==> src/rtl/dio4_mmio_pkg.sv <==
// Shared definitions for the DIO4 memory-mapped register front end:
// register offsets, CTRL bit positions and the default window base.
package dio4_mmio_pkg;

  localparam int unsigned DIO4_ADDR_W = 16;
  localparam int unsigned DIO4_DATA_W = 16;
  localparam int unsigned DIO4_LED_W  = 8;

  localparam logic [DIO4_ADDR_W-1:0] DIO4_BASE_ADDR_DEFAULT = 16'hFE10;

  typedef enum logic [1:0] {
    DIO4_REG_SSEG   = 2'd0,
    DIO4_REG_LED    = 2'd1,
    DIO4_REG_CTRL   = 2'd2,
    DIO4_REG_STATUS = 2'd3
  } dio4_reg_e;

  localparam int unsigned DIO4_CTRL_COMMIT_BIT = 0;
  localparam int unsigned DIO4_CTRL_AUTO_BIT   = 1;
  localparam int unsigned DIO4_CTRL_MASK_LSB   = 8;

  typedef struct packed {
    logic [DIO4_LED_W-1:0] blink_mask;
    logic                  auto_en;
  } dio4_ctrl_t;

  // CTRL read-back image: COMMIT and unused bits read as zero
  function automatic logic [DIO4_DATA_W-1:0] ctrl_image(input dio4_ctrl_t c);
    logic [DIO4_DATA_W-1:0] v;
    v = '0;
    v[DIO4_CTRL_MASK_LSB +: DIO4_LED_W] = c.blink_mask;
    v[DIO4_CTRL_AUTO_BIT]               = c.auto_en;
    return v;
  endfunction

endpackage

==> src/rtl/dio4_mmio_blink_timer.sv <==
// Prescaled blink phase generator: phase toggles every PRESCALE enabled edges.
module blink_timer #(
  parameter int unsigned PRESCALE = 1000000
) (
  input  logic clk,
  input  logic rst,
  input  logic en,
  output logic phase
);

  localparam int unsigned CNT_W = 32;

  logic [CNT_W-1:0] cnt;

  always_ff @(posedge clk or posedge rst) begin
    if (rst) begin
      cnt   <= '0;
      phase <= 1'b0;
    end else if (en) begin
      if (cnt == CNT_W'(PRESCALE - 1)) begin
        cnt   <= '0;
        phase <= ~phase;
      end else begin
        cnt <= cnt + CNT_W'(1);
      end
    end
  end

endmodule

==> src/rtl/dio4_mmio.sv <==
// DIO4 register window: shadow/active SSEG and LED registers, CTRL/STATUS,
// blink masking of the LED output and a combinational read-back path.
module dio4_mmio
  import dio4_mmio_pkg::*;
#(
  parameter logic [15:0] BASE_ADDR = DIO4_BASE_ADDR_DEFAULT,
  parameter int unsigned PRESCALE  = 1000000
) (
  input  logic        clk,
  input  logic        rst,
  input  logic        gwe,
  input  logic [15:0] addr,
  input  logic        we,
  input  logic [15:0] wdata,
  output logic        hit,
  output logic [15:0] rdata,
  output logic [15:0] seven_segment_data,
  output logic [7:0]  led_data,
  output logic        pending
);

  logic [DIO4_DATA_W-1:0] sseg_sh, sseg_act;
  logic [DIO4_LED_W-1:0]  led_sh, led_act;
  dio4_ctrl_t             ctrl;
  logic                   pending_q;
  logic                   phase;
  logic                   wr;
  dio4_reg_e              reg_sel;

  // Window is 4-aligned, so the upper address bits alone decide a hit
  assign hit     = (addr[15:2] == BASE_ADDR[15:2]);
  assign reg_sel = dio4_reg_e'(addr[1:0]);
  assign wr      = we & gwe & hit;

  blink_timer #(
    .PRESCALE(PRESCALE)
  ) u_blink (
    .clk  (clk),
    .rst  (rst),
    .en   (gwe),
    .phase(phase)
  );

  always_ff @(posedge clk or posedge rst) begin
    if (rst) begin
      sseg_sh   <= '0;
      sseg_act  <= '0;
      led_sh    <= '0;
      led_act   <= '0;
      ctrl      <= '0;
      pending_q <= 1'b0;
    end else if (wr) begin
      case (reg_sel)
        DIO4_REG_SSEG: begin
          sseg_sh <= wdata;
          if (ctrl.auto_en) sseg_act  <= wdata;
          else              pending_q <= 1'b1;
        end
        DIO4_REG_LED: begin
          led_sh <= wdata[DIO4_LED_W-1:0];
          if (ctrl.auto_en) led_act   <= wdata[DIO4_LED_W-1:0];
          else              pending_q <= 1'b1;
        end
        DIO4_REG_CTRL: begin
          ctrl.auto_en    <= wdata[DIO4_CTRL_AUTO_BIT];
          ctrl.blink_mask <= wdata[DIO4_CTRL_MASK_LSB +: DIO4_LED_W];
          // Commit takes the shadow values held before this edge
          if (wdata[DIO4_CTRL_COMMIT_BIT]) begin
            sseg_act  <= sseg_sh;
            led_act   <= led_sh;
            pending_q <= 1'b0;
          end
        end
        DIO4_REG_STATUS: ;
        default: ;
      endcase
    end
  end

  always_comb begin
    rdata = '0;
    if (hit) begin
      case (reg_sel)
        DIO4_REG_SSEG:   rdata = sseg_sh;
        DIO4_REG_LED:    rdata = {8'b0, led_sh};
        DIO4_REG_CTRL:   rdata = ctrl_image(ctrl);
        DIO4_REG_STATUS: rdata = {14'b0, phase, pending_q};
        default:         rdata = '0;
      endcase
    end
  end

  assign seven_segment_data = sseg_act;
  assign led_data           = led_act & ~(ctrl.blink_mask & {DIO4_LED_W{phase}});
  assign pending            = pending_q;

endmodule

==> config.mk <==
export PLATFORM = asap7
export DESIGN_NAME = dio4_mmio
export DESIGN_NICKNAME = d
export VERILOG_FILES = /design/src/rtl/dio4_mmio_pkg.sv /design/src/rtl/dio4_mmio_blink_timer.sv /design/src/rtl/dio4_mmio.sv
export SDC_FILE = /design/constraint.sdc
export NUM_CORES = 1
export LEC_CHECK = 0
export BUFFER_PORTS_ARGS = -buffer_cell BUFx2_ASAP7_75t_R
export CAP_MARGIN = 0
export CELL_PAD_IN_SITES_DETAIL_PLACEMENT = 0
export CELL_PAD_IN_SITES_GLOBAL_PLACEMENT = 1
export CORE_MARGIN = 1
export CORE_UTILIZATION = 47
export CORNER = BC
export DETAILED_ROUTE_END_ITERATION = 12
export PLACE_DENSITY = 0.93
export SYNTH_ARGS = -nofsm -noshare
export SYNTH_HDL_FRONTEND = slang
export SYNTH_SLANG_ARGS = --single-unit
==> constraint.sdc <==
# times in ps, capacitances in fF
create_clock -name clk -period 270 [get_ports clk]
set_clock_uncertainty 15 [all_clocks]
set_input_delay 40.5 -clock clk [delete_from_list [all_inputs] [get_ports clk]]
set_output_delay 40.5 -clock clk [all_outputs]
set_load 0.5 [all_outputs]
==> asap7_excerpts/config.mk <==
# From asap7/config.mk (excerpt)
# The design's config.mk overrides what is set with ?=.
export DONT_USE_CELLS          = *x1p*_ASAP7* *xp*_ASAP7*
export DONT_USE_CELLS          += SDF* ICG*
export IO_PLACER_H             ?= M4
export IO_PLACER_V             ?= M5
export PLACE_DENSITY ?= 0.60
export MIN_ROUTING_LAYER       ?= M2
export MIN_CLK_ROUTING_LAYER   ?= M4
export MAX_ROUTING_LAYER       ?= M7
==> asap7_excerpts/tech.lef <==
# From asap7/lef/asap7_tech_1x_201209.lef (excerpt)
LAYER M2
  TYPE ROUTING ;
  DIRECTION HORIZONTAL ;
  WIDTH 0.018 ;
  PITCH 0.045 0.036 ;
END M2
LAYER M3
  TYPE ROUTING ;
  DIRECTION VERTICAL ;
  PITCH 0.036 ;
  WIDTH 0.018 ;
END M3
LAYER M4
  TYPE ROUTING ;
  DIRECTION HORIZONTAL ;
  PITCH 0.048 ;
  WIDTH 0.024 ;
END M4
LAYER M5
  TYPE ROUTING ;
  DIRECTION VERTICAL ;
  PITCH 0.048 ;
  WIDTH 0.024 ;
END M5
LAYER M6
  TYPE ROUTING ;
  DIRECTION HORIZONTAL ;
  PITCH 0.064 ;
  WIDTH 0.032 ;
END M6
LAYER M7
  TYPE ROUTING ;
  DIRECTION VERTICAL ;
  PITCH 0.064 ;
  WIDTH 0.032 ;
  TYPE ROUTING ;
  DIRECTION VERTICAL ;
END M7
# From asap7/lef/asap7sc7p5t_28_R_1x_220121a.lef (excerpt)
SITE asap7sc7p5t
  CLASS CORE ;
  SIZE 0.054 BY 0.270 ;
END asap7sc7p5t
==> asap7_excerpts/setRC.tcl <==
# From asap7/setRC.tcl (excerpt)
# kohm/um and fF/um, for estimates until the routed wires are extracted.
set_layer_rc -layer M2 -resistance 4.62311E-02 -capacitance 1.84542E-01
set_layer_rc -layer M3 -resistance 3.63251E-02 -capacitance 1.53955E-01
set_layer_rc -layer M4 -resistance 2.03083E-02 -capacitance 1.89434E-01
set_layer_rc -layer M5 -resistance 1.93005E-02 -capacitance 1.71593E-01
set_layer_rc -layer M6 -resistance 1.18619E-02 -capacitance 1.76146E-01
set_layer_rc -layer M7 -resistance 1.25311E-02 -capacitance 1.47030E-01
set_wire_rc -signal -resistance 3.23151E-02 -capacitance 1.73323E-01
set_wire_rc -clock -resistance 5.13971E-02 -capacitance 1.44549E-01
==> asap7_excerpts/cells.lib <==
/* An excerpt, not the whole library; the values are those that the flow read. Cells: for some kinds
   of gate, the type with the most instances after synthesis of run 1. Some cells of the worst setup
   path after layout of run 1 are included. Delay tables are given for some arcs of that path.
   Further tables are examples, with their first few index points only. Units and nominal
   conditions, the same in each file, are given once. Everything else is left out. */
/* asap7/lib/NLDM/asap7sc7p5t_INVBUF_RVT_FF_nldm_220122.lib.gz */
library (asap7sc7p5t_INVBUF_RVT_FF_nldm_211120) {
  delay_model : table_lookup;
  capacitive_load_unit (1,ff);
  leakage_power_unit : "1pW";
  time_unit : "1ps";
  voltage_unit : "1V";
  nom_temperature : 0;
  nom_voltage : 0.77;
  operating_conditions (PVT_0P77V_0C) {
    process : 1;
    temperature : 0;
    voltage : 0.77;
  }
  cell (INVx1_ASAP7_75t_R) {
    area : 0.04374;
    leakage_power () {
      value : 32.6162;
    }
    pin (Y) {
      direction : output;
      function : "!A";
    }
    pin (A) {
      direction : input;
      capacitance : 0.683716;
    }
  }
}
/* asap7/lib/NLDM/asap7sc7p5t_OA_RVT_FF_nldm_211120.lib.gz */
library (asap7sc7p5t_OA_RVT_FF_nldm_211120) {
  power_lut_template (power_template_7x7_x1) {
    variable_1 : input_transition_time;
    variable_2 : total_output_net_capacitance;
  }
  cell (OA21x2_ASAP7_75t_R) {
    area : 0.10206;
    leakage_power () {
      value : 118.393;
    }
    pin (Y) {
      direction : output;
      function : "(A1 * B) + (A2 * B)";
      internal_power () {
        related_pin : "B";
        when : "(!A1 * A2)";
        rise_power (power_template_7x7_x1) {
          index_1 ("5, 10, 20");
          index_2 ("1.44, 2.88, 5.76");
          values ( \
            "0.2211, 0.231332, 0.242734", \
            "0.215092, 0.224645, 0.236653", \
            "0.210249, 0.217085, 0.221296" \
          );
        }
      }
    }
    pin (A1) {
      direction : input;
      capacitance : 0.618357;
    }
    pin (A2) {
      direction : input;
      capacitance : 0.64849;
    }
    pin (B) {
      direction : input;
      capacitance : 0.636321;
    }
  }
}
/* asap7/lib/NLDM/asap7sc7p5t_SIMPLE_RVT_FF_nldm_211120.lib.gz */
library (asap7sc7p5t_SIMPLE_RVT_FF_nldm_250407) {
  lu_table_template (delay_template_7x7) {
    variable_1 : input_net_transition;
    variable_2 : total_output_net_capacitance;
  }
  cell (NAND2x1_ASAP7_75t_R) {
    area : 0.08748;
    cell_leakage_power : 73.0228;
    leakage_power () {
      value : 73.0228;
    }
    pin (Y) {
      direction : output;
      function : "(!A) + (!B)";
    }
    pin (A) {
      direction : input;
      capacitance : 1.07898;
    }
    pin (B) {
      direction : input;
      capacitance : 1.08055;
    }
  }
  cell (NOR2x1_ASAP7_75t_R) {
    area : 0.08748;
    cell_leakage_power : 45.8729;
    leakage_power () {
      value : 45.8729;
    }
    pin (Y) {
      direction : output;
      function : "(!A * !B)";
    }
    pin (A) {
      direction : input;
      capacitance : 1.08944;
    }
    pin (B) {
      direction : input;
      capacitance : 1.10419;
    }
  }
  cell (OR3x1_ASAP7_75t_R) {
    area : 0.08748;
    pin (Y) {
      direction : output;
      function : "(A) + (B) + (C)";
      timing () {
        related_pin : "A";
        timing_sense : positive_unate;
        timing_type : combinational;
        cell_fall (delay_template_7x7) {
          index_1 ("5, 10, 20, 40, 80, 160, 320");
          index_2 ("0.72, 1.44, 2.88, 5.76, 11.52, 23.04, 46.08");
          values ( \
            "17.9991, 20.5635, 24.8166, 32.2026, 45.8747, 72.5993, 125.823", \
            "19.2306, 21.7854, 26.045, 33.4353, 47.1098, 73.841, 127.065", \
            "22.079, 24.6317, 28.8915, 36.2849, 49.9621, 76.7037, 129.928", \
            "26.5332, 29.1725, 33.542, 41.0852, 54.8386, 81.5859, 134.822", \
            "33.1559, 35.8486, 40.2492, 47.8224, 61.7935, 88.764, 142.04", \
            "43.2044, 46.103, 50.6897, 58.3465, 72.2511, 99.2284, 152.798", \
            "59.3552, 62.4705, 67.4788, 75.4555, 89.3861, 116.242, 169.615" \
          );
        }
      }
    }
    pin (A) {
      direction : input;
      capacitance : 0.653695;
    }
    pin (B) {
      direction : input;
      capacitance : 0.613187;
    }
    pin (C) {
      direction : input;
      capacitance : 0.646268;
    }
  }
  cell (XOR2x2_ASAP7_75t_R) {
    area : 0.16038;
    pin (Y) {
      direction : output;
      function : "(A * !B) + (!A * B)";
      timing () {
        related_pin : "B";
        timing_sense : non_unate;
        timing_type : combinational;
        cell_rise (delay_template_7x7) {
          index_1 ("5, 10, 20, 40, 80, 160, 320");
          index_2 ("1.44, 2.88, 5.76, 11.52, 23.04, 46.08, 92.16");
          values ( \
            "23.7563, 26.3745, 30.8549, 38.8895, 54.2573, 84.6917, 145.422", \
            "25.3921, 28.0178, 32.4869, 40.5247, 55.8974, 86.3347, 147.082", \
            "28.3523, 30.9757, 35.4471, 43.4804, 58.8523, 89.293, 150.045", \
            "32.7811, 35.3928, 39.8584, 47.8967, 63.2699, 93.7107, 154.458", \
            "39.2371, 41.8523, 46.3264, 54.3679, 69.7531, 100.177, 160.907", \
            "48.7828, 51.403, 55.8866, 63.9474, 79.327, 109.777, 170.522", \
            "63.5591, 66.2051, 70.6985, 78.7952, 94.2042, 124.651, 185.44" \
          );
        }
      }
    }
    pin (A) {
      direction : input;
      capacitance : 0.995826;
    }
    pin (B) {
      direction : input;
      capacitance : 1.08174;
    }
  }
}
/* asap7/lib/NLDM/asap7sc7p5t_SEQ_RVT_FF_nldm_220123.lib */
library (asap7sc7p5t_SEQ_RVT_FF_nldm_220123) {
  lu_table_template (delay_template_7x7) {
    variable_1 : input_net_transition;
    variable_2 : total_output_net_capacitance;
  }
  power_lut_template (passive_power_template_7x1) {
    variable_1 : input_transition_time;
  }
  cell (DFFASRHQNx1_ASAP7_75t_R) {
    area : 0.37908;
    leakage_power () {
      value : 190.671;
    }
    pin (QN) {
      direction : output;
      function : "IQN";
      timing () {
        related_pin : "CLK";
        timing_sense : non_unate;
        timing_type : rising_edge;
        cell_fall (delay_template_7x7) {
          index_1 ("5, 10, 20, 40, 80, 160, 320");
          index_2 ("0.72, 1.44, 2.88, 5.76, 11.52, 23.04, 46.08");
          values ( \
            "36.5224, 40.4407, 46.7566, 56.3899, 71.9257, 99.6584, 153.253", \
            "38.0546, 41.9779, 48.2945, 57.9249, 73.4601, 101.169, 154.744", \
            "40.8568, 44.7739, 51.0991, 60.73, 76.2625, 103.966, 157.508", \
            "45.0069, 48.9207, 55.2367, 64.8754, 80.4174, 108.155, 161.747", \
            "50.5199, 54.4289, 60.7485, 70.3828, 85.9414, 113.695, 167.257", \
            "57.7569, 61.6462, 67.9493, 77.5765, 93.1119, 120.851, 174.49", \
            "66.8251, 70.6945, 76.9778, 86.5942, 102.135, 129.85, 183.41" \
          );
        }
      }
    }
    pin (CLK) {
      direction : input;
      capacitance : 0.503152;
      internal_power () {
        when : "(!D * !RESETN * !SETN * !QN)";
        rise_power (passive_power_template_7x1) {
          index_1 ("5, 10, 20");
          values ( \
            "0.3345, 0.32966, 0.324972" \
          );
        }
      }
    }
    pin (D) {
      direction : input;
      capacitance : 0.623429;
    }
    pin (RESETN) {
      direction : input;
      capacitance : 0.802909;
    }
    pin (SETN) {
      direction : input;
      capacitance : 1.16446;
    }
    ff (IQN,IQNN) {
      clear : "!SETN";
      clocked_on : "CLK";
      next_state : "!D";
      preset : "!RESETN";
    }
  }
}
## After elaboration in Yosys (flattened, before gate mapping)

Cells that the tools add are included.

- Flip-flop bits (word level): 91
- Input bits: 36
- Output and inout bits: 42
- Word-level logic and storage cells: 49

- $add $sub $neg: 1
- Eq/ne operators: 9
- Muxes and demuxes: 12
- Bitwise operators: 6
- Reductions and logical operators: 12

Operator list:

| cell | number |
|---|---|
| 16-bit case mux with 4 select lines | 1 |
| 16-bit two-way mux | 3 |
| 32-bit by 1-bit adder with 32-bit output, second input constant | 1 |
| 32-bit by 20-bit == test with 1-bit output, second input constant | 1 |
| 32-bit two-way mux | 1 |
| 16-bit case mux with 2 select lines | 1 |
| 8-bit AND | 2 |
| 8-bit two-way mux | 2 |
| 8-bit case mux with 2 select lines | 1 |
| 14-bit == test, second input constant | 1 |
| 4-bit AND reduction | 3 |
| 2-bit inequality test, second input constant | 4 |
| 8-bit NOT | 1 |
| 2-bit AND reduction | 4 |
| 2-bit nonzero test | 3 |
| 2-bit == test, second input constant | 2 |
| 1-bit AND | 2 |
| 2-bit by 1-bit == test with 1-bit output, second input constant | 1 |
| 2-bit zero test | 1 |
| 1-bit two-way mux | 2 |
| 1-bit case mux with 2 select lines | 1 |
| 2-bit OR reduction | 1 |
| 1-bit NOT | 1 |

## Depth between registers and ports, before layout

Gate-level depths: netlist of run 1.

- Depth in word-level cells: 4
- Mapped depth: 8
- Depth with buffers taken out: 5

## By module

From an unflattened synthesis of run 1, not the netlist that was laid out.

- Cell total of the unflattened synthesis: 494
- Area, all modules: 73.716 um^2

Modules (own cells, without submodules):

| module | instances | cells an instance | area an instance (um^2) |
|---|---|---|---|
| dio4_mmio | 1 | 351 | 49.033 |
| blink_timer | 1 | 143 | 24.684 |

## Worst setup path after synthesis of run 1

Ideal clock, no wire load.

- Kind: reg-to-reg
- Start point: register u_blink.cnt[2]
- End point: register u_blink.cnt[11]
- Library setup time: 14.7 ps
- Arrival: 216.6 ps
- Slack: 23.7 ps
- Cell stages (with the launch flop): 8
- Clock period less this slack: 246.3 ps
- Cells stage by stage: DFFASRHQNx1 > OR3x1 > OR4x1 > BUFx6f > OR5x1 > BUFx3 > OR3x2 > XOR2x2

- Longest elaborated chain between the ends: 2

Ends and longest elaborated chain:

| element | line | RTL |
|---|---|---|
| start: declaration | dio4_mmio_blink_timer.sv:13 | `logic [CNT_W-1:0] cnt;` |
| start signal: assignment | dio4_mmio_blink_timer.sv:24 | `cnt <= cnt + CNT_W'(1);` |
| 32-bit by 1-bit adder with 32-bit output / 32-bit by 20-bit == test with 1-bit output (equally long branches) | dio4_mmio_blink_timer.sv:24, dio4_mmio_blink_timer.sv:20 |  |
| 32-bit two-way mux * | dio4_mmio_blink_timer.sv:20 | `if (cnt == CNT_W'(PRESCALE - 1)) begin` |

Mark *: on every way between the ends. The rest lies on a longest branch, timed or not.
A chain may end at the register's enable or synchronous reset.

## Final worst setup path of run 1

- Start point: register u_blink.cnt[3]
- End point: register u_blink.cnt[28]

Same word-level chain as after synthesis.

## Cells and area after synthesis of run 1, for the excerpt's cell types

Cells by type:

| cell | number | total area (um^2) |
|---|---|---|
| DFFASRHQNx1 | 91 | 34.496 |
| NAND2x1 | 70 | 6.124 |
| OA21x2 | 62 | 6.328 |
| INVx1 | 56 | 2.449 |
| NOR2x1 | 28 | 2.449 |
| OR3x1 | 22 | 1.925 |
| XOR2x2 | 21 | 3.368 |
| other types (18) | 168 | 16.446 |
| all cells | 518 | 73.585 |

## Slew, load and delay along the final worst setup path of run 1

Loads are pin plus wire capacitance. Wire resistance can move a delay away from a plain table lookup.

- Kind: reg-to-reg
- Launch clock arrival: 48.9 ps

Arcs:

| cell | timing arc | edges | input wire delay (ps) | slew at the input (ps) | load capacitance (fF) | arc delay (ps) | output arrival (ps) |
|---|---|---|---|---|---|---|---|
| DFFASRHQNx1 | CLK to QN | rise to fall | 0.0 | 19.9 | 3.17 | 51.9 | 100.8 |
| OR3x1 | B to Y | fall to fall | 0.3 | 28.8 | 0.75 | 24.1 | 125.2 |
| OR4x1 | D to Y | fall to fall | 0.1 | 9.0 | 7.64 | 45.6 | 170.9 |
| OR3x1 | A to Y | fall to fall | 1.0 | 46.2 | 8.40 | 47.8 | 219.8 |
| OR5x1 | D to Y | fall to fall | 1.3 | 48.8 | 1.30 | 39.8 | 260.8 |
| XOR2x2 | B to Y | fall to rise | 0.1 | 15.0 | 0.68 | 25.5 | 286.4 |

- Arrival: 286.5 ps
- Required time: 290.1 ps
- Slack: 3.6 ps

==> results of run 1 <==
-- kinds of logic (layout without fill, tap and decap cells) --
family	after synthesis	count (layout)	share of synthesized area, %
XOR/XNOR	24	24	5.23
AND/OR/NAND/NOR	199	199	24.7
flip-flops	91	91	46.9
AO/OA/AOI/OAI	115	115	16.3
other	1	91	0.0594
buffers and inverters	88	180	6.80
-- cells in the final DEF (no fill, tap or decap), drive strengths merged --
cell | Yosys | final
BUF | 32 | 120
DFFASRHQN | 91 | 91
TIEHI | 1 | 91
NAND2 | 70 | 70
OA21 | 62 | 62
INV | 56 | 60
NOR2 | 28 | 28
AND2 | 27 | 27
OR3 | 24 | 24
XOR2 | 21 | 21
OR4 | 19 | 19
AO21 | 18 | 18
OA211 | 18 | 18
AND4 | 8 | 8
OR5 | 8 | 8
OAI21 | 8 | 8
AO32 | 8 | 8
AND3 | 6 | 6
AND5 | 5 | 5
OR2 | 4 | 4
XNOR2 | 3 | 3
AOI21 | 1 | 1
-- sequential cells by signal, summed over array words and instances, names as in the netlist --
register            cells
u_blink.phase           1
led_act                 8
pending                 1
led_sh                  8
sseg_sh                16
ctrl                    9
u_blink.cnt            32
seven_segment_data     16
-- report_power, final --
group	internal, mW	total, mW	leakage, nW	switching, mW
logic	0.101	0.196	37.5	0.0943
clock network	0.118	0.291	1.17	0.174
registers	0.451	0.492	10.9	0.0416
-- critical path: cells and delay by family (launching register included) --
family	cells	cell delay, ps
xor+xnor	1	25
flops	1	52
simple gates	4	157
-- layout make-up --
class | instances | share of cell area (%)
multi-input cells | 338 | 38.8
clock buffers | 11 | 1.40
clock inverters | 4 | 0.349
flip-flops and latches | 91 | 39.4
well taps | 92 | 3.06
tie cells | 91 | 4.54
inverters | 56 | 2.81
repair buffers | 109 | 9.65
-- worst max path at each step --
stage	start	to	slack [ps]	depth (start not counted)
6_report	u_blink.cnt[3]	u_blink.cnt[28]	4	5
5_1_grt	u_blink.cnt[3]	u_blink.cnt[28]	1	5
4_1_cts	u_blink.cnt[3]	u_blink.cnt[28]	6	5
3_5_place_dp	u_blink.cnt[3]	u_blink.cnt[28]	10	5
3_3_place_gp	u_blink.cnt[3]	u_blink.cnt[28]	15	5
2_1_floorplan	u_blink.cnt[2]	u_blink.cnt[11]	24	7
-- per-stage QoR --
stage	power, mW	hold slack, ps	worst slack (ps)	instance area [µm²]	instances
floorplan	0.655	27.2	23.7	77.5	608
global placement	0.689	29.8	14.7	84.9	760
detailed placement	0.693	30.3	9.75	84.9	760
CTS	0.982	2.43	5.75	87.7	792
global route	1.01	0.0580	1.15	87.7	792
finish	0.979	1.66	3.63	87.7	792
-- per-layer routing --
layer / vias up / share of wire, % / track usage, %
M7: - / 0 / 0
M6: 0 / 0 / 0
M5: 0 / 4.0 / 2.87
M4: 68 / 8.8 / 2.23
M3: 332 / 52 / 17.9
M2: 3027 / 36 / 18.8
M1: 2004 / - / -
==> impl.org, run 1 <==
** Floorplanning
- In this run the count of I/O pins placed on the die edge is 78.
- The die covers 211 µm².
- Starting density of the core :: 47.5%
- Row cnt :: 46
- The die is 14.5 µm wide.
- Standard cell core area :: 155 µm²
- Die H :: 14.5 µm

** Logic synthesis
- Count of synthesis-stage warnings from yosys :: 1
- Yosys cell types :: 25
- Share of flip-flops with an asynchronous set or reset after synthesis :: 100%
- Share of the yosys chip area belonging to registers :: 46.9%
- The share of synthesized area in the top cell type comes to 46.9%.
- Syn avg cell area :: 0.142 µm²
- Sorting the synthesized cells by area gives the leading types as DFFASRHQNx1_ASAP7_75t_R (47%), OA21x2_ASAP7_75t_R (8.6%), NAND2x1_ASAP7_75t_R (8.3%).
- Post-Synthesis Cells :: 518
- Register bit total from synthesis :: 91
- Among all cell types in the netlist, the one instantiated most often is DFFASRHQNx1_ASAP7_75t_R.
- Commonest cells post-synth :: DFFASRHQNx1_ASAP7_75t_R (91), NAND2x1_ASAP7_75t_R (70), OA21x2_ASAP7_75t_R (62), INVx1_ASAP7_75t_R (56), NOR2x1_ASAP7_75t_R (28)
- Cell type contributing the most total cell area after synthesis :: DFFASRHQNx1_ASAP7_75t_R
- Primary FF master, synth :: DFFASRHQNx1_ASAP7_75t_R
- Netlist area before placement :: 73.6 µm²

** Timing
- Total Neg Setup Slack :: 0 ps
- The smallest clock period supported by the final layout is computed as 266 ps.
- Fmax :: 3750 MHz
- The count of final hold-check violations is 0.
- For the pin with the worst max-slew slack, the measured transition is 134 ps.
- Setup repair after global routing left no endpoint under its margin.
- Portion of the clock cycle consumed by the worst path in the final layout :: 98.7%
- Pins Over Slew Limit :: 0
- Max-slew headroom :: 58.2%
- Setup violations remaining at the end of the flow were counted as 0.

** Worst setup path
- At the worst endpoint, the required time is 290 ps.
- CP arrival :: 287 ps
- The critical path goes through OR3x1 -> OR4x1 -> OR3x1 -> OR5x1 -> XOR2x2.
- Critical path's largest stage delay :: 52 ps
- Worst R2R Setup Slack :: 4 ps
- Element type at the critical path end :: flip-flop
- Along the worst path, the maximum fanout reaches 10.
- CP startpoint kind :: flip-flop
- Most used cell along the critical path :: OR3x1_ASAP7_75t_R
- FF-to-FF Start :: u_blink.cnt[3]
- FF-to-FF End :: u_blink.cnt[28]
- On the critical path, the stage with the largest delay is an instance of DFFASRHQNx1_ASAP7_75t_R.
- For the worst flop-to-flop path, the logic depth is 5.
- CP Class :: flip-flop to flip-flop

** GRT
- The number of global-route vias before repair is 5057.
- Remaining global-route overflow :: 0
- Across every metal layer, demand over resource in global routing totals 8.57%.
- Global-route wire length before repair :: 2360 µm
- Maximum number of pins on one net before global-route repair :: 92

** Cells and area
- Number of filler cells placed in the layout :: 811
- Across the whole layout, storage elements account for 34.5 µm².
- Area added between synthesis and finish :: 19.1%
- In the final layout, the share of cells above drive strength 1 is 37.4%.
- In the final layout, the multi-input gates occupy 34.0 µm².
- The net count of the finished layout is 732.
- Diodes inserted :: 0
- Fin util :: 56.6%

** CTS
- PostCTS Resize Cnt :: 0
- For the worst-skew pair, the clock arrives at the later sink with an insertion delay of 49 ps.
- Clock tree from TritonCTS :: done
- Clk sink count :: 91
- Library cell used as clock root buffer :: BUFx4_ASAP7_75t_R
- CTS buffer count :: 9
- Maximum clock insertion buffer count :: 2
- Hold buffers post-CTS :: 17
- In this run the post-CTS setup repair buffer count came out at 0.
- CTS clock-pin slew for the worst setup and hold paths :: 20 ps
- Total number of H-tree levels :: 3

** Routing
- The detail route stage leaves a number of antenna-violating nets equal to 0.
- Drt first pass iters :: 4
- Detailed Route Iter0 Violations :: 204
- The routed design has 1450 µm of wire.
- The routed layout has 5431 vias.
- Dividing the detail-routed via count by the number of cells gives 6.86.
- After detailed routing, the average wire length per cell comes to 1.83 µm.
- The routed design uses 128 µm of M4 wire.
- After detailed routing, the number of remaining DRC violations is 0.
- Routed length on M3 :: 747 µm
- Wire length the detailed router placed on M2 :: 515 µm

** Power and ir drop
- Dividing total power by cell area gives a power density of 11200 mW/mm².
- Worst-case vdd ir drop :: 3.87 mV
- For this design the static power due to leakage is 49.6 nW.

** Placement
- Gp weighted congestion :: 0.540
- DP HPWL :: 1050 µm
- Buffers placed on the I/O ports in this run total 77.

** Status
- Result of the run :: complete, no violations

** Job
- Across the run, the number of max-cap violations was 0.

** Min path
- Path class of the lowest-slack min-delay path :: input pin to asynchronous set/reset pin
No activity file was read; power rests on OpenSTA's default activity.
==> run 2: changes to the inputs <==
--- a/config.mk
+++ b/config.mk
@@ -5,15 +5,16 @@
 export SDC_FILE = /design/constraint.sdc
 export NUM_CORES = 1
 export LEC_CHECK = 0
+export ABC_AREA = 1
 export BUFFER_PORTS_ARGS = -buffer_cell BUFx2_ASAP7_75t_R
 export CAP_MARGIN = 0
 export CELL_PAD_IN_SITES_DETAIL_PLACEMENT = 0
 export CELL_PAD_IN_SITES_GLOBAL_PLACEMENT = 1
 export CORE_MARGIN = 1
-export CORE_UTILIZATION = 47
+export CORE_UTILIZATION = 48
 export CORNER = BC
 export DETAILED_ROUTE_END_ITERATION = 12
-export PLACE_DENSITY = 0.93
+export PLACE_DENSITY = 0.94
 export SYNTH_ARGS = -nofsm -noshare
 export SYNTH_HDL_FRONTEND = slang
 export SYNTH_SLANG_ARGS = --single-unit
==> run 2 against run 1 <==
  * Die area grew 9.1%
  * First-iteration DRC count decreased by 46%
  * Routed wire length grew 9.9%
  * Via count up 4.5%
  * Sequential cell count did not move
  * Worst hold slack improved by 1.4 ps
  * Setup slack better by 31 ps
  * Synthesized cell count is 13% higher
  * Clock power up 4%
  * Critical endpoint is now rdata[1]
  * Global-route usage is 0.22 points higher
  * Final area up 12%
==> impl.org, run 2 <==
** Status
- Result of the run :: complete, no violations (unchanged)

** Cells and area
- The ratio of cells with drive above 1 in the final layout was 27.7% (was 37.4%).
- Fin nets :: 813 (was 732)
- Non-Filler Instances :: 878 (was 792)
- Diodes inserted :: 0 (unchanged)
- Commonest cells after routing, fill and taps aside :: BUFx2_ASAP7_75t_R (96), DFFASRHQNx1_ASAP7_75t_R (91), TIEHIx1_ASAP7_75t_R (91) (was BUFx2_ASAP7_75t_R (95), DFFASRHQNx1_ASAP7_75t_R (91), TIEHIx1_ASAP7_75t_R (91))
- Design Area, Final :: 97.8 µm² (was 87.7 µm²)
- The most flop-heavy register was u_blink.cnt (unchanged).
- Area added between synthesis and finish :: 17.7% (was 19.1%)
- Number of flip-flops under the largest register name :: 32 (unchanged)
- The most frequent standard cell in the layout excluding fill and tap cells is BUFx2_ASAP7_75t_R (unchanged).
- The post-layout utilization of the core is 57.5% (was 56.6%).

** CTS
- Clock tree from TritonCTS :: done (unchanged)
- Maximum clock insertion buffer count :: 2 (unchanged)
- CTS buffer count :: 9 (unchanged)
- The worst-skew pair later-pin latency is 49 ps (about the same).
- The number of clock sinks is 91 (unchanged).
- The clock slew seen by the registers of the worst setup and hold paths came to 23 ps (was 20 ps).
- Setup repair bufs after CTS :: 0 (unchanged)
- Total number of H-tree levels :: 3 (unchanged)
- Library cell used as clock root buffer :: BUFx4_ASAP7_75t_R (unchanged)

** Worst setup path
- The maximum cell stage delay along the critical path came to 69 ps (was 52 ps).
- Element type at the critical path end :: output port (was flip-flop)
- The end point of the critical path was rdata[1] (was u_blink.cnt[28]).
- The kind of critical path is flip-flop to output port (was flip-flop to flip-flop).
- The reg-to-reg startpoint is u_blink.cnt[1] (was u_blink.cnt[3]).
- The master of the slowest instance on the critical path is DFFASRHQNx1_ASAP7_75t_R (unchanged).
- Critical path launch point :: u_blink.phase (was u_blink.cnt[3])
- The end of the worst register-to-register path is u_blink.cnt[20] (was u_blink.cnt[28]).
- The number of cells traversed by the worst register-to-register path is 6 (was 5).
- Worst R2R Setup Slack :: 36 ps (was 4 ps)
- The required time at the worst-slack endpoint was 215 ps (was 290 ps).
- The highest fanout seen on the critical path was 10 (unchanged).
- Cells along the critical path :: OR3x1 -> AND3x1 -> NOR2x1 -> BUFx2 (was OR3x1 -> OR4x1 -> OR3x1 -> OR5x1 -> XOR2x2)
- The arrival time reported for the critical path endpoint is 180 ps (was 287 ps).
- The kind of start point of the critical path was a flip-flop (unchanged).

** Power and ir drop
- The internal power was 0.652 mW (was 0.670 mW).
- The worst-case vdd ir drop was 4.27 mV (was 3.87 mV).
- Share of total power in combinational logic :: 24.3% (was 20.0%)
- Sw Share :: 36.4% (was 31.6%)
- The total net switching power is 0.373 mW (was 0.310 mW).
- The static power due to leakage is 52.9 nW (was 49.6 nW).
- The power density over the cells came to 10500 mW/mm² (was 11200 mW/mm²).
- The proportion of power drawn by the clock network is 29.7% (about the same).
- Sequential cell fraction of total power :: 46.0% (was 50.3%)

** Routing
- Wire length the detailed router placed on M2 :: 567 µm (was 515 µm)
- Drt first pass iters :: 4 (unchanged)
- The M3 routed wirelength was 819 µm (was 747 µm).
- Routed wire length on M4 :: 133 µm (was 128 µm)
- The routed via count is 5674 (was 5431).
- The final wirelength was 1590 µm (was 1450 µm).
- Routed wire length per instance :: 1.82 µm (was 1.83 µm)
- The number of remaining DRC errors is 0 (unchanged).
- The count of nets left with antenna violations after detail routing was 0 (unchanged).
- The DRC marker count from the first detailed-route iteration was 111 (was 204).
- The detail-routed via count per cell came to 6.46 (was 6.86).

** Logic synthesis
- The netlist area before placement came to 83.1 µm² (was 73.6 µm²).
- Count of synthesis-stage warnings from yosys :: 1 (unchanged)
- Commonest cells post-synth :: DFFASRHQNx1_ASAP7_75t_R (91), NAND2x1_ASAP7_75t_R (84), OAI21x1_ASAP7_75t_R (84), NOR2x1_ASAP7_75t_R (81), INVx1_ASAP7_75t_R (61) (was DFFASRHQNx1_ASAP7_75t_R (91), NAND2x1_ASAP7_75t_R (70), OA21x2_ASAP7_75t_R (62), INVx1_ASAP7_75t_R (56), NOR2x1_ASAP7_75t_R (28))
- The post-synthesis sequential area ratio is 41.5% (was 46.9%).
- Cell type contributing the most total cell area after synthesis :: DFFASRHQNx1_ASAP7_75t_R (unchanged)
- Yosys cell types :: 30 (was 25)
- Post-Synthesis Cells :: 587 (was 518)
- The area share of the largest cell type after synthesis was 41.5% (was 46.9%).
- The share of flip-flops with an asynchronous set or reset after synthesis is 100% (unchanged).
- Register bit total from synthesis :: 91 (unchanged)
- The mean area per synthesized cell came to 0.142 µm² (about the same).
- Synth area leaders: DFFASRHQNx1_ASAP7_75t_R (42%), OAI21x1_ASAP7_75t_R (12%), NAND2x1_ASAP7_75t_R (8.8%) (was DFFASRHQNx1_ASAP7_75t_R (47%), OA21x2_ASAP7_75t_R (8.6%), NAND2x1_ASAP7_75t_R (8.3%)).
- The most frequent cell after synthesis is DFFASRHQNx1_ASAP7_75t_R (unchanged).
- Primary FF master, synth :: DFFASRHQNx1_ASAP7_75t_R (unchanged)

** Floorplanning
- The total I/O pin count came to 78 (unchanged).
- Starting density of the core :: 48.9% (was 47.5%)
- The cell row count is 48 (was 46).
- Die H :: 15.2 µm (was 14.5 µm)
- Die extent in x :: 15.2 µm (was 14.5 µm)
- Standard cell core area :: 170 µm² (was 155 µm²)
- DIE AREA :: 230 µm² (was 211 µm²)

** Placement
- DP HPWL :: 1250 µm (was 1050 µm)
- The count of input and output buffers came to 77 (unchanged).
- Placement-stage cell area :: 94.8 µm² (was 84.9 µm²)
- Gp weighted congestion :: 0.575 (was 0.540)
- Placed insts :: 844 (was 760)

** GRT
- Remaining global-route overflow :: 0 (unchanged)
- The overall routing resource usage is 8.79% (was 8.57%).
- Vias in the first global route :: 5520 (was 5057)
- The global-route wire length before repair came to 2620 µm (was 2360 µm).
- Maximum number of pins on one net before global-route repair :: 39 (was 92)

** Timing
- The worst relative slew slack is 58.6% (was 58.2%).
- The final number of setup-violating endpoints is 0 (unchanged).
- Setup repair after global routing missed its margin: no (unchanged).
- Pins Over Slew Limit :: 0 (unchanged)
- Fmax :: 4250 MHz (was 3750 MHz)
- Worst Tran Pin Value :: 133 ps (was 134 ps)
- The final critical path time including I/O delays and setup is 236 ps (was 266 ps).
- The count of final hold-check violations was 0 (unchanged).
- The summed negative setup slack over all endpoints is 0 ps (unchanged).
- Portion of the clock cycle consumed by the worst path in the final layout :: 87.2% (was 98.7%)

** Job
- The number of max-capacitance violations reported is 0 (unchanged).

** Min path
- Path class of the lowest-slack min-delay path :: input pin to flip-flop (was input pin to asynchronous set/reset pin)
-- run 2: what timing repair did --
item / in CTS / in global routing
endpoints found under the hold margin: 39 / 0
hold buffers: 18 / 0
gates resized for setup: 0 / 0
setup endpoints to repair: 0 / 0
-- run 2: area by class of cell --
cell class / instances / area, µm²
Fill cell: 889 / 72.3
Multi-Input combinational cell: 412 / 43.9
Sequential cell: 91 / 34.5
Timing Repair Buffer: 108 / 8.12
Tie cell: 91 / 3.98
Inverter: 64 / 2.86
Tap cell: 96 / 2.80
Clock buffer: 11 / 1.22
Clock inverter: 5 / 0.423
-- run 2: power by group through the flow --
| stage | Clock, mW | Sequential, mW | Combinational [mW] |
|---|---|---|---|
| floorplan | 0 | 0.483 | 0.207 |
| global placement | 0 | 0.484 | 0.239 |
| detailed placement | 0 | 0.485 | 0.242 |
| CTS | 0.310 | 0.472 | 0.248 |
| global route | 0.323 | 0.475 | 0.261 |
| finish | 0.304 | 0.472 | 0.249 |
-- run 2: kinds of logic (layout without fill, tap and decap cells) --
logic type             after synthesis  count (layout)  share of synthesized area, %
AO/OA/AOI/OAI                      150             150                          20.7
XOR/XNOR                            16              16                          3.09
buffers and inverters               83             188                          5.60
flip-flops                          91              91                          41.5
other                                1              91                        0.0527
AND/OR/NAND/NOR                    246             246                          29.0
-- run 2: worst min path at each step --
| stage | start | endpoint | slack, ps | cells past startpoint |
|---|---|---|---|---|
| 6_report | wdata[11] | sseg_sh[11] | 3 | 4 |
| 5_1_grt | wdata[8] | sseg_sh[8] | 1 | 4 |
| 3_3_place_gp | sseg_sh[1] | sseg_sh[1] | 26 | 1 |
| 2_1_floorplan | sseg_sh[1] | sseg_sh[1] | 24 | 1 |
| 4_1_cts | wdata[8] | sseg_sh[8] | 2 | 4 |
| 3_5_place_dp | sseg_sh[1] | sseg_sh[1] | 26 | 1 |
-- run 2: layer usage --
layer / GRT usage, % / up-vias / part of all wire, %
M4: 1.60 / 62 / 8.3
M5: 3.20 / 0 / 4.6
M6: 0 / 0 / 0
M3: 18.8 / 302 / 51
M7: 0 / - / 0
M1: - / 2177 / -
M2: 19.3 / 3133 / 36
-- run 2: critical path: cells and delay by family, from the launching register on --
kind | cells | cell delay, ps
buf+inv | 1 | 14
simple gates | 3 | 49
flops | 1 | 69
-- run 2: metrics by stage --
| step | setup WS (ps) | hold slack [ps] | power (mW) |
|---|---|---|---|
| after global routing | 25.9 | 1.40 | 1.06 |
| after detailed placement | 33.8 | 26.1 | 0.727 |
| after floorplan | 48.5 | 24.0 | 0.689 |
| final | 34.5 | 3.03 | 1.02 |
| after global placement | 38.4 | 25.7 | 0.723 |
| after CTS | 32.2 | 2.05 | 1.03 |
